`src/rtl/ring_osc_meas_ctrl_if.sv`:
```
// ring_osc_meas_ctrl_if: register-side request/result bus of the ring-oscillator measurement sequencer.
interface ring_osc_meas_ctrl_if #(
    parameter int WIN_W = 16
);
    logic             start;
    logic [WIN_W-1:0] window;
    logic [1:0]       repeats_log2;
    logic             busy;
    logic             valid;
    logic             ready;
    logic [8:0]       result;
    logic             overflow;
    modport master (output start, window, repeats_log2, ready, input busy, valid, result, overflow);
    modport slave  (input start, window, repeats_log2, ready, output busy, valid, result, overflow);
endinterface

```
`src/rtl/ring_osc_meas_ctrl.sv`:
```
// ring_osc_meas_ctrl: arms the ring-oscillator timer, times a counting window, stops it and samples the count.
// Define RO_MEAS_AVG_EN to sum 2^repeats_log2 measurements into result.
module ring_osc_meas_ctrl #(
    parameter int WIN_W       = 16,
    parameter int ARM_CYC     = 2,
    parameter int SYNC_STAGES = 2,
    parameter int SETTLE      = 4
) (
    input  logic                       clk,
    input  logic                       rst,
    ring_osc_meas_ctrl_if.slave        bus,
    output logic                       osc_slow_clk,
    output logic                       osc_enable,
    output logic                       osc_signal,
    input  logic [7:0]                 osc_out
);
    typedef enum logic [2:0] {S_IDLE, S_ARM, S_RUN, S_STOP, S_SETTLE, S_SAMPLE, S_DONE} state_t;

    state_t                           state_q, state_d;
    logic [WIN_W-1:0]                 cnt_q, cnt_d, win_q, win_d, lim;
    logic                             sig_q, sig_d, ovf_q, ovf_d, last, more;
    logic [8:0]                       result_q, result_d;
    logic [SYNC_STAGES-1:0][7:0]      sync_q, sync_d;
    logic [7:0]                       smp;
    logic                             unused_sig;

    assign smp        = sync_q[SYNC_STAGES-1];
    assign unused_sig = smp[7];
    assign lim  = state_q == S_ARM ? WIN_W'(ARM_CYC - 1) :
                  state_q == S_RUN ? win_q - 1'b1 : WIN_W'(SETTLE - 1);
    assign last = cnt_q == lim;

`ifdef RO_MEAS_AVG_EN
    logic [2:0] rep_q, rep_d;  // measurements still to run after the current one
    assign more = rep_q != 3'd0;
    always_comb begin
        rep_d = rep_q;
        if (state_q == S_IDLE && bus.start)
            rep_d = 3'((4'd1 << bus.repeats_log2) - 4'd1);
        else if (state_q == S_SAMPLE && more)
            rep_d = rep_q - 3'd1;
    end
    always_ff @(posedge clk) begin
        if (rst) rep_q <= '0;
        else     rep_q <= rep_d;
    end
`else
    logic unused_k;
    assign more     = 1'b0;
    assign unused_k = ^bus.repeats_log2;
`endif

    always_ff @(posedge clk) begin
        if (rst) begin
            state_q  <= S_IDLE;
            cnt_q    <= '0;
            win_q    <= '0;
            sig_q    <= 1'b0;
            ovf_q    <= 1'b0;
            result_q <= '0;
            sync_q   <= '0;
        end else begin
            state_q  <= state_d;
            cnt_q    <= cnt_d;
            win_q    <= win_d;
            sig_q    <= sig_d;
            ovf_q    <= ovf_d;
            result_q <= result_d;
            sync_q   <= sync_d;
        end
    end

    always_comb begin
        state_d = state_q;
        case (state_q)
            S_IDLE:   if (bus.start) state_d = S_ARM;
            S_ARM:    if (last) state_d = S_RUN;
            S_RUN:    if (last) state_d = S_STOP;
            S_STOP:   state_d = S_SETTLE;
            S_SETTLE: if (last) state_d = S_SAMPLE;
            S_SAMPLE: state_d = more ? S_ARM : S_DONE;
            S_DONE:   if (bus.ready) state_d = S_IDLE;
            default:  state_d = S_IDLE;
        endcase
    end

    always_comb begin
        cnt_d    = state_d != state_q ? '0 : cnt_q + 1'b1;
        win_d    = win_q;
        sig_d    = sig_q;
        ovf_d    = ovf_q;
        result_d = result_q;
        sync_d   = sync_q;
        sync_d[0] = osc_out;
        for (int i = 1; i < SYNC_STAGES; i++) sync_d[i] = sync_q[i-1];
        if (state_q == S_IDLE && bus.start) begin
            win_d    = bus.window == '0 ? WIN_W'(1) : bus.window;
            result_d = '0;
            ovf_d    = 1'b0;
        end
        if (state_q == S_RUN && last) sig_d = ~sig_q;
        if (state_q == S_SAMPLE) begin
            result_d = result_q + {3'b000, smp[5:0]};
            ovf_d    = ovf_q | smp[6];
        end
    end

    always_comb begin
        bus.busy     = state_q != S_IDLE;
        bus.valid    = state_q == S_DONE;
        bus.result   = result_q;
        bus.overflow = ovf_q;
        osc_slow_clk = state_q == S_RUN;
        osc_enable   = state_q != S_IDLE && state_q != S_DONE;
        osc_signal   = sig_q;
    end
endmodule

```
`src/flat_wrapper.sv`:
```
// flat-port wrapper written by rule: the top's interface ports become plain ports
module ring_osc_meas_ctrl_flat 
#(
    parameter int WIN_W       = 16,
    parameter int ARM_CYC     = 2,
    parameter int SYNC_STAGES = 2,
    parameter int SETTLE      = 4
)
  (clk, rst, osc_slow_clk, osc_enable, osc_signal, osc_out, bus_start, bus_window, bus_repeats_log2, bus_ready, bus_busy, bus_valid, bus_result, bus_overflow);
  ring_osc_meas_ctrl_if #(.WIN_W(WIN_W)) bus_i ();
  input  logic clk;
  input  logic rst;
  output logic osc_slow_clk;
  output logic osc_enable;
  output logic osc_signal;
  input  logic [7:0] osc_out;
  input wire logic [$bits(bus_i.start)-1:0] bus_start;
  input wire logic [$bits(bus_i.window)-1:0] bus_window;
  input wire logic [$bits(bus_i.repeats_log2)-1:0] bus_repeats_log2;
  input wire logic [$bits(bus_i.ready)-1:0] bus_ready;
  output wire logic [$bits(bus_i.busy)-1:0] bus_busy;
  output wire logic [$bits(bus_i.valid)-1:0] bus_valid;
  output wire logic [$bits(bus_i.result)-1:0] bus_result;
  output wire logic [$bits(bus_i.overflow)-1:0] bus_overflow;
  assign bus_i.start = bus_start;
  assign bus_i.window = bus_window;
  assign bus_i.repeats_log2 = bus_repeats_log2;
  assign bus_i.ready = bus_ready;
  assign bus_busy = bus_i.busy;
  assign bus_valid = bus_i.valid;
  assign bus_result = bus_i.result;
  assign bus_overflow = bus_i.overflow;
  ring_osc_meas_ctrl #(.WIN_W(WIN_W), .ARM_CYC(ARM_CYC), .SYNC_STAGES(SYNC_STAGES), .SETTLE(SETTLE)) u_core (.clk(clk), .rst(rst), .bus(bus_i), .osc_slow_clk(osc_slow_clk), .osc_enable(osc_enable), .osc_signal(osc_signal), .osc_out(osc_out));
endmodule
```
`config.mk`:
```
export PLATFORM = ihp-sg13g2
export DESIGN_NAME = ring_osc_meas_ctrl_flat
export DESIGN_NICKNAME = d
export VERILOG_FILES = /design/src/rtl/ring_osc_meas_ctrl_if.sv /design/src/rtl/ring_osc_meas_ctrl.sv /design/src/flat_wrapper.sv
export SDC_FILE = /design/constraint.sdc
export NUM_CORES = 1
export LEC_CHECK = 0
export BUFFER_PORTS_ARGS = -buffer_cell sg13g2_buf_4
export CAP_MARGIN = 20
export CORE_UTILIZATION = 55
export CTS_BUF_LIST = sg13g2_buf_2
export DETAILED_ROUTE_END_ITERATION = 12
export PLACE_DENSITY = 0.83
export REMOVE_ABC_BUFFERS = 1
export SLEW_MARGIN = 40
export SYNTH_ARGS = -nofsm -noshare
export SYNTH_HDL_FRONTEND = slang
export SYNTH_SLANG_ARGS = --single-unit
```
`constraint.sdc`:
```
create_clock -name clk -period 3.9 [get_ports clk]
set_clock_uncertainty 0.05 [all_clocks]
set_input_delay 0.585 -clock clk [delete_from_list [all_inputs] [get_ports clk]]
set_output_delay 0.585 -clock clk [all_outputs]
set_load 0.02 [all_outputs]
```
# Yosys cells after proc, flatten, opt, wreduce, memory -nomap -nowiden
# Index checks and enable logic that the tools add are counted.
totals:
  reg_bits: 60
  in_bits: 30
  output_inout_bits: 15
op_classes:
  add_sub_neg: 3
  eq_ne: 9
  mux: 13
  n_bitwise: 2
  reduce_logical: 8
ops:
  columns: ["cell", "count"]
  rows:
  - ["$mux W16", 3]
  - ["$pmux W3 S7", 1]
  - ["$mux W9", 2]
  - ["$add A16 B1 Y16 const B", 1]
  - ["$eq A16 B16 Y1", 1]
  - ["$logic_not A16 Y1", 1]
  - ["$sub A16 B1 Y16 const B", 1]
  - ["$mux W3", 5]
  - ["$add A9 B6 Y9", 1]
  - ["$eq A3 B3 Y1 const B", 3]
  - ["$eq A3 B2 Y1 const B", 2]
  - ["$eq A3 B1 Y1 const B", 1]
  - ["$logic_and A1 B1 Y1", 3]
  - ["$logic_not A3 Y1", 1]
  - ["$ne A3 B3 Y1", 1]
  - ["$ne A3 B3 Y1 const B", 1]
  - ["$reduce_bool A3 Y1", 1]
  - ["$mux W1", 2]
  - ["$reduce_bool A2 Y1", 1]
  - ["$reduce_or A2 Y1", 1]
  - ["$not A1 Y1", 1]
  - ["$or A1 B1 Y1", 1]

# Logic depth before layout (Yosys ltp)
# Gate-level depths: netlist of the first run.
depth:
  depth_word: 8
  depth_mapped: 14
  ltp_nobuf: 9

# Worst setup path after synthesis of the first run
# No wires, ideal clock.
synth_path:
  path_kind: "register to register"
  start: "register u_core.win_q[1]"
  end: "register u_core.cnt_q[0]"
  arrival_ps: 1661
  slack_ps: 2063
  path_stages_with_launch: 15
  path_buffers: 6
  period_less_slack_ps: 1837
  cell_sequence: "dfrbpq_1 -> buf_8 -> nor4_2 -> buf_8 -> and2_2 -> buf_8 -> a21oi_2 -> a221oi_1 -> nand4_1 -> or4_1 -> buf_4 -> o21ai_1 -> buf_4 -> buf_16 -> nor4_2"
synth_between:
  elab_chain_cells: 8
  word_cells_on_any_way: 10
synth_rtl:
  columns: ["item", "line", "text"]
  rows:
  - ["start: declaration", "ring_osc_meas_ctrl.sv:20", "logic [WIN_W-1:0] cnt_q, cnt_d, win_q, win_d, lim;"]
  - ["start signal: assignment", "ring_osc_meas_ctrl.sv:65", "win_q <= win_d;"]
  - ["$sub A16 B1 Y16 (*)", "ring_osc_meas_ctrl.sv:30", "state_q == S_RUN ? win_q - 1'b1 : WIN_W'(SETTLE - 1);"]
  - ["$mux W16 (*)", "ring_osc_meas_ctrl.sv:30", null]
  - ["$mux W16 (*)", "ring_osc_meas_ctrl.sv:29", "assign lim = state_q == S_ARM ? WIN_W'(ARM_CYC - 1) :"]
  - ["$eq A16 B16 Y1 (*)", "ring_osc_meas_ctrl.sv:31", "assign last = cnt_q == lim;"]
  - ["$mux W3 (on tied branches)", "ring_osc_meas_ctrl.sv:80, ring_osc_meas_ctrl.sv:77, ring_osc_meas_ctrl.sv:78", null]
  - ["$pmux W3 S7 (*)", "ring_osc_meas_ctrl.sv:75", "case (state_q)"]
  - ["$ne A3 B3 Y1 (*)", "ring_osc_meas_ctrl.sv:88", "cnt_d = state_d != state_q ? '0 : cnt_q + 1'b1;"]
  - ["$reduce_or A2 Y1 (no line) (*)", null, null]
  - ["end signal: assignment", "ring_osc_meas_ctrl.sv:64", "cnt_q <= cnt_d;"]
  - ["end: declaration", "ring_osc_meas_ctrl.sv:20", null]
# Every way passes the cells marked *; elsewhere a longest branch is shown, timed or not.
# A chain may end at the register's enable or synchronous reset.

# Worst setup path in the final report of the first run
layout_path:
  start: "register u_core.win_q[1]"
  end: "register u_core.cnt_q[1]"
# The elaborated chain is that of the path after synthesis.

==> impl_metrics.json, run 1 <==
{
  "cts_tree": "done",
  "min_path_cells": 1,
  "r2r_start": "u_core.win_q[1]$_SDFFE_PP0P_",
  "fin_crit_sh_pct": 65.38,
  "p_leak_nw": 309.2,
  "synth_top_area_share_pct": 40.58,
  "syn_to_final_growth_pct": 11.87,
  "cp_cell_sequence": "nor4_2 > and2_2 > buf_1 > a21oi_2 > a221oi_1 > nand4_1 > or4_1 > o21ai_1 > buf_1 > buf_1 > nor4_1",
  "ys_warn_count": 1,
  "clock_sinks": 60,
  "outcome": "complete, but fails checks",
  "drc_errors": 0,
  "ys_seq_area_share_pct": 40.58,
  "max_clock_freq_mhz": 392.2,
  "violations": "max-fanout violations",
  "grt_pass1_vias": 3501,
  "cp.required_ps": 4040,
  "post-route-min-period_ps": 2550,
  "taps": 0,
  "cts_htree_levels": 4,
  "wl_per_cell_um": 22.49,
  "syn_area_per_cell_um2": 15.51,
  "wirelength_mm": 12.93,
  "dieWidth_um": 149.8,
  "tns_ps": 0,
  "n_antenna_cell": 0,
  "timing.final.max_slew_violations": 0,
  "critical_path.top_delay_family": "simple AND/OR/NAND/NOR gates",
  "grt_usage_pct": 8.357,
  "slew_headroom_pct": 87.34,
  "postCtsResizedCells": 0,
  "rsz0062_at_grt": "false",
  "via_per_inst": 6.129,
  "coreArea_um2": 12520,
  "synth_area_leaders": "dfrbpq_1 (41%), nand2_1 (5.3%), xnor2_1 (4.4%)",
  "timing_hold_violations_final": 0,
  "grt-ovfl-total": 0,
  "reg2reg_slack_ps": 1350,
  "hold_class": "register to register",
  "powerDensity_nw_per_um2": 160.1,
  "criticalPathCategory": "register to register",
  "cts_setup_buffers": 0,
  "ys.flop_type": "dfrbpq_1",
  "cpMostUsedCell": "buf_1",
  "cp_num_buf_inv": 3,
  "drt_iter0_markers": 307,
  "synth_comb_area_leader": "simple AND/OR/NAND/NOR gates",
  "min_to": "u_core.smp[0]$_SDFF_PP0_",
  "clockRootBuffer": "buf_2",
  "synth_cell_types": 40,
  "cpPeakStageDelay_ps": 270,
  "synth-seq-cells": 60,
  "synth_compound_area_share_pct": 10.42,
  "path_max_fanout": 8,
  "clockBufferDepth": 2,
  "clock_latency_ps": 320,
  "cts_buffers": 17,
  "layout.nets": 603,
  "stdcell_count": 575,
  "row_count": 29,
  "netlist_top_cells_count": "dfrbpq_1 (60), nand2_1 (53), nor2_1 (28)",
  "maxCapViolations": 0,
  "place.gp.congestion": 0.5368,
  "drv_fanout": 1,
  "synthesis.area_um2": 7243,
  "final_antenna_net_count": 0,
  "start_util_pct": 57.84,
  "worstHoldStart": "u_core.sync_d[8]$_SDFF_PP0_",
  "grt_antenna_before_repair": 0,
  "die_h_um": 149.8,
  "synth_top_cell_by_area": "dfrbpq_1",
  "yosys.area_share.simple_pct": 32.04,
  "hpwl_mm": 10.35,
  "grt_pass1_wl_mm": 21.35,
  "r2r-end": "u_core.cnt_q[1]$_SDFF_PP0_",
  "cp-end-kind": "register",
  "drive_gt1_share_pct": 14.26,
  "start_kind": "register",
  "worst_pin_slew_ps": 317.5,
  "synth_xor_area_share_pct": 6.413,
  "slowest_stage": "nor4_2",
  "grt_max_degree": 17,
  "firstDrtPassIters": 6,
  "io_pins": 45,
  "netlist_instances": 467,
  "synth.area.mux_share_pct": 1.503,
  "port_buffers": 41,
  "ff2ff_path_depth": 11,
  "die-area_um2": 22430,
  "arrival_ps": 2690,
  "finalSetupViolations": 0,
  "via_count": 3524,
  "synth.most_common_cell": "dfrbpq_1",
  "power_w": 0.001297,
  "dpl.cell_count": 554,
  "vdd_drop_max_mv": 2.305,
  "cts_hold_buf": 0,
  "clkTransAtPathRegs_ps": 50
}
[registers in the layout, indices dropped and copies added, names as in the netlist]
signal and cells:
u_core.osc_signal 1, u_core.state_q 3, u_core.bus.result 9, u_core.win_q 16, u_core.smp 7, u_core.cnt_q 16
u_core.sync_d 7, u_core.bus.overflow 1
[cell families (layout without fill, tap and decap cells)]
| logic type | Yosys count | in the layout |
|---|---|---|
| xor gates and xnor gates | 32 | 32 |
| buffers and inverters | 59 | 108 |
| AOI/OAI and AO/OA | 73 | 73 |
| DFF | 60 | 60 |
| and+or+nand+nor | 236 | 236 |
| muxes | 6 | 6 |
| other | 1 | 60 |
[power by group]
group / switching [W] / total (W) / internal [W]
Sequential: 0.0000221 / 0.000880 / 0.000858
Clock: 0.000137 / 0.000224 / 0.0000873
Combinational: 0.000114 / 0.000193 / 0.0000793
Total: 0.000273 / 0.00130 / 0.00102
[cell usage in the layout, fill, tap and decap left out, types with 4 or more instances in the layout]
master and count:
a21o_1 7, a21oi_1 25, a221oi_1 8, a22oi_1 4
and2_1 13, and4_1 4, buf_1 29, buf_2 17
buf_4 41, dfrbpq_1 60, inv_1 18, mux2_1 6
nand2_1 53, nand2b_1 6, nand3_1 22, nand3b_1 5
nand4_1 21, nor2_1 28, nor2b_1 24, nor3_1 14
nor4_1 16, nor4_2 12, o21ai_1 26, or4_1 5
tiehi 60, xnor2_1 22, xor2_1 10
[layout make-up]
type	instances	area (um^2)
fill	666	4420
multi-input combinational	347	3649
sequential	60	2939
timing repair buffer	70	805.6
tie	60	435.5
clock buffer	17	154.2
inverter	17	97.98
clock inverter	4	21.77
[how the worst max path moves through the flow]
stage,start,endpoint,slack [ps],cells past startpoint
final,u_core.win_q[1]$_SDFFE_PP0P_,u_core.cnt_q[1]$_SDFF_PP0_,1350,11
after global routing,u_core.win_q[1]$_SDFFE_PP0P_,u_core.cnt_q[3]$_SDFF_PP0_,1170,11
after CTS,u_core.win_q[1]$_SDFFE_PP0P_,u_core.cnt_q[1]$_SDFF_PP0_,1370,11
after detailed placement,u_core.win_q[1]$_SDFFE_PP0P_,u_core.cnt_q[1]$_SDFF_PP0_,1400,11
after global placement,u_core.win_q[1]$_SDFFE_PP0P_,u_core.cnt_q[3]$_SDFF_PP0_,1530,11
after floorplan,u_core.win_q[1]$_SDFFE_PP0P_,u_core.cnt_q[1]$_SDFF_PP0_,1450,8
[metrics by stage]
stage	utilization, %	worst slack [ps]	cell area (um^2)	hold WS [ps]
after detailed placement	63.30	1401	7927	201.2
after global placement	63.30	1526	7927	197.3
after CTS	64.71	1373	8103	211.0
after global routing	64.71	1170	8103	227.2
final	64.71	1350	8103	214.4
after floorplan	-	1447	7122	193.2
[per-layer routing]
metal / routed length (um) / part of all wire (%) / vias to the layer above / GRT usage (%)
Metal3: 5504 / 43 / 93 / 12.76
Metal1: - / - / 1824 / -
Metal4: 439 / 3.4 / 2 / 0.1028
Metal2: 6981 / 54 / 1605 / 21.54
Metal5: 5 / 0.039 / - / 0
Power figures use the tool's default switching activity.
==> run 2, diff against run 1 <==
- ABC_AREA: unset -> 1
- CORE_UTILIZATION: 55 -> 54
- PLACE_DENSITY: 0.83 -> 0.87
- clock period: 3.9 -> 2.1 ns (I/O delays scaled with it)
==> run 2 against run 1 <==
Effect of this change: the flow finishes with violations (max-fanout violations, negative setup slack); largest power group unchanged; utilization rose by 5.3 points; total power rose by 81%; critical path depth rose by 10; register-to-register slack got worse by 1500 ps; sequential power rose by 84%; die area fell by 13%; first-iteration DRC count fell by 36%; synthesized cell count fell by 16%; flip-flop and latch count did not move; non-clock buffer count rose by 18; sequential share of layout area rose by 3.1 points.
==> impl_metrics.json, run 2 <==
{
  "outcome": "complete, but fails checks",
  "violations": "max-fanout violations, negative setup slack",
  "cts_htree_levels": 4,
  "drc_errors": 0,
  "drt_iter0_markers": 197,
  "design_area_um2": 7479,
  "worst_pin_slew_ps": 398.8,
  "ys_seq_area_share_pct": 49.32,
  "fin_ws_ps": -132.9,
  "rsz0062_at_grt": "true",
  "row_count": 27,
  "synth_xor_area_share_pct": 8.037,
  "cts_hold_buf": 0,
  "synth_comb_area_leader": "simple AND/OR/NAND/NOR gates",
  "grt_usage_pct": 8.133,
  "grt_antenna_before_repair": 0,
  "cp-end-kind": "register",
  "clockRootBuffer": "buf_2",
  "grt_pass1_vias": 2943,
  "slew_headroom_pct": 84.09,
  "clock_sinks": 60,
  "coreArea_um2": 10680,
  "final_cell_mix": "nand2_1 (62), tiehi (60), dfrbpq_1 (58)",
  "powerDensity_nw_per_um2": 314.1,
  "cts_tree": "done",
  "hold_class": "primary input to register",
  "dieWidth_um": 140.1,
  "via_count": 2860,
  "grt_max_degree": 17,
  "cts_buffers": 17,
  "wl_per_cell_um": 19.58,
  "path_max_fanout": 7,
  "yosys.area_share.simple_pct": 27.00,
  "vdd_drop_max_mv": 5.106,
  "hpwl_mm": 8.558,
  "arrival_ps": 2380,
  "taps": 0,
  "ys_warn_count": 1,
  "via_per_inst": 5.191,
  "die-area_um2": 19620,
  "synth_cell_types": 27,
  "die_h_um": 140.1,
  "timing.final.max_slew_violations": 0,
  "worstHoldStart": "osc_out[1]",
  "criticalPathCategory": "register to register",
  "syn_area_per_cell_um2": 15.13,
  "n_antenna_cell": 0,
  "finalSetupViolations": 16,
  "ys.flop_type": "dfrbpq_1",
  "synth.most_common_cell": "nand2_1",
  "fin_crit_sh_pct": 106.3,
  "synth_area_leaders": "dfrbpq_1 (49%), nand2_1 (7.7%), a21oi_1 (5.6%)",
  "synth_top_cell_by_area": "dfrbpq_1",
  "place.gp.congestion": 0.4846,
  "timing_hold_violations_final": 0,
  "drive_gt1_share_pct": 18.15,
  "syn_to_final_growth_pct": 25.48,
  "crit_start": "u_core.win_q[1]$_SDFFE_PP0P_",
  "r2r_start": "u_core.win_q[1]$_SDFFE_PP0P_",
  "io_pins": 45,
  "clkTransAtPathRegs_ps": 60,
  "synth-seq-cells": 60,
  "firstDrtPassIters": 4,
  "wirelength_mm": 10.79,
  "port_buffers": 41,
  "maxCapViolations": 0,
  "netlist_instances": 394,
  "synth.area.mux_share_pct": 0,
  "synth_compound_area_share_pct": 10.14,
  "netlist_top_cells_count": "nand2_1 (63), dfrbpq_1 (60), inv_1 (40)",
  "post-route-min-period_ps": 2233,
  "grt-ovfl-total": 0,
  "max_clock_freq_mhz": 447.9,
  "clockBufferDepth": 2,
  "cp.required_ps": 2240,
  "clock_latency_ps": 320,
  "final_antenna_net_count": 0,
  "start_kind": "register",
  "layout.cells.most_common": "nand2_1",
  "synthesis.area_um2": 5960,
  "start_util_pct": 55.81,
  "dpl_cell_area_um2": 7203,
  "grt_pass1_wl_mm": 17.99,
  "layout.nets": 579,
  "tns_ps": -1875,
  "p_leak_nw": 245.2,
  "drv_fanout": 1,
  "pre_cts_slack_ps": -159.6,
  "synth_top_area_share_pct": 49.32
}
-- run 2: cell types whose count changed after synthesis, moves of 8 or more --
cell / delta
nand2_1: +10
a221oi_1: -8
buf_4: -9
nor4_1: -13
nor2b_2: +11
and2_1: -9
inv_1: +26
nand4_1: -17
buf_1: -12
nor4_2: -12
a21oi_1: +12
-- run 2: repair_timing --
action,in CTS,in global routing
endpoints found under the setup margin,17,19
pin swaps,1,0
resized for setup,7,6
setup buffers,5,2
-- run 2: worst paths after layout --
path / end / slack [ps] / cells past startpoint
setup / recovery: u_core.cnt_q[1]$_SDFF_PP0_ / -130 / 21
hold / removal: u_core.sync_d[9]$_SDFF_PP0_ / 90 / 2
setup reg to reg: u_core.cnt_q[1]$_SDFF_PP0_ / -130 / 21
hold reg to reg: u_core.smp[3]$_SDFF_PP0_ / 210 / 1
-- run 2: power breakdown --
part           switching, W  internal (W)
clock network      0.000260      0.000162
registers         0.0000203       0.00160
logic              0.000174      0.000132
total              0.000454       0.00189
-- run 2: metal layers --
| layer | routed length, um | GRT usage (%) |
|---|---|---|
| Metal2 | 6267 | 22.75 |
| Metal3 | 4013 | 11.15 |
| Metal4 | 505 | 0.09508 |
| Metal5 | 0 | 0 |
-- run 2: cells by family after synthesis --
logic type,Yosys count
AND/OR/NAND/NOR,184
AO/OA/AOI/OAI,65
XOR/XNOR,33
other,1
flip-flops,60
buffers and inverters,51
-- run 2: area by class of cell --
| cell class | count | area (um^2) |
|---|---|---|
| inverter | 40 | 221.4 |
| timing repair buffer | 88 | 967.1 |
| fill | 494 | 3201 |
| sequential | 60 | 2943 |
| tie | 60 | 435.5 |
| multi-input combinational | 282 | 2736 |
| clock buffer | 17 | 154.2 |
| clock inverter | 4 | 21.77 |
-- run 2: worst max-delay path: stages, from the launching register on --
cell and delay (ps):
dfrbpq_1 190, nor2_2 50, nand4_1 110, buf_2 120, nor3_2 90, nand4_1 110
buf_4 110, nor3_2 110, nand4_1 140, buf_2 120, nand2_1 40, nand3_1 80
nand2_1 60, nand2_1 70, nor2b_2 70, nand3_1 120, nand3_1 90, nor2_2 50
nor2_2 60, nand2_2 80, buf_4 110, nor2b_1 60
-- run 2: metrics by stage --
step                cells  power (W)  hold WS, ps  utilization, %
floorplan             442   0.001805        193.2               -
global placement      524   0.001913        197.8           67.45
detailed placement    524   0.001929        200.5           67.45
CTS                   550   0.002353        77.87           69.83
global route          551   0.002449        42.32           70.03
finish                551   0.002349        93.51           70.03
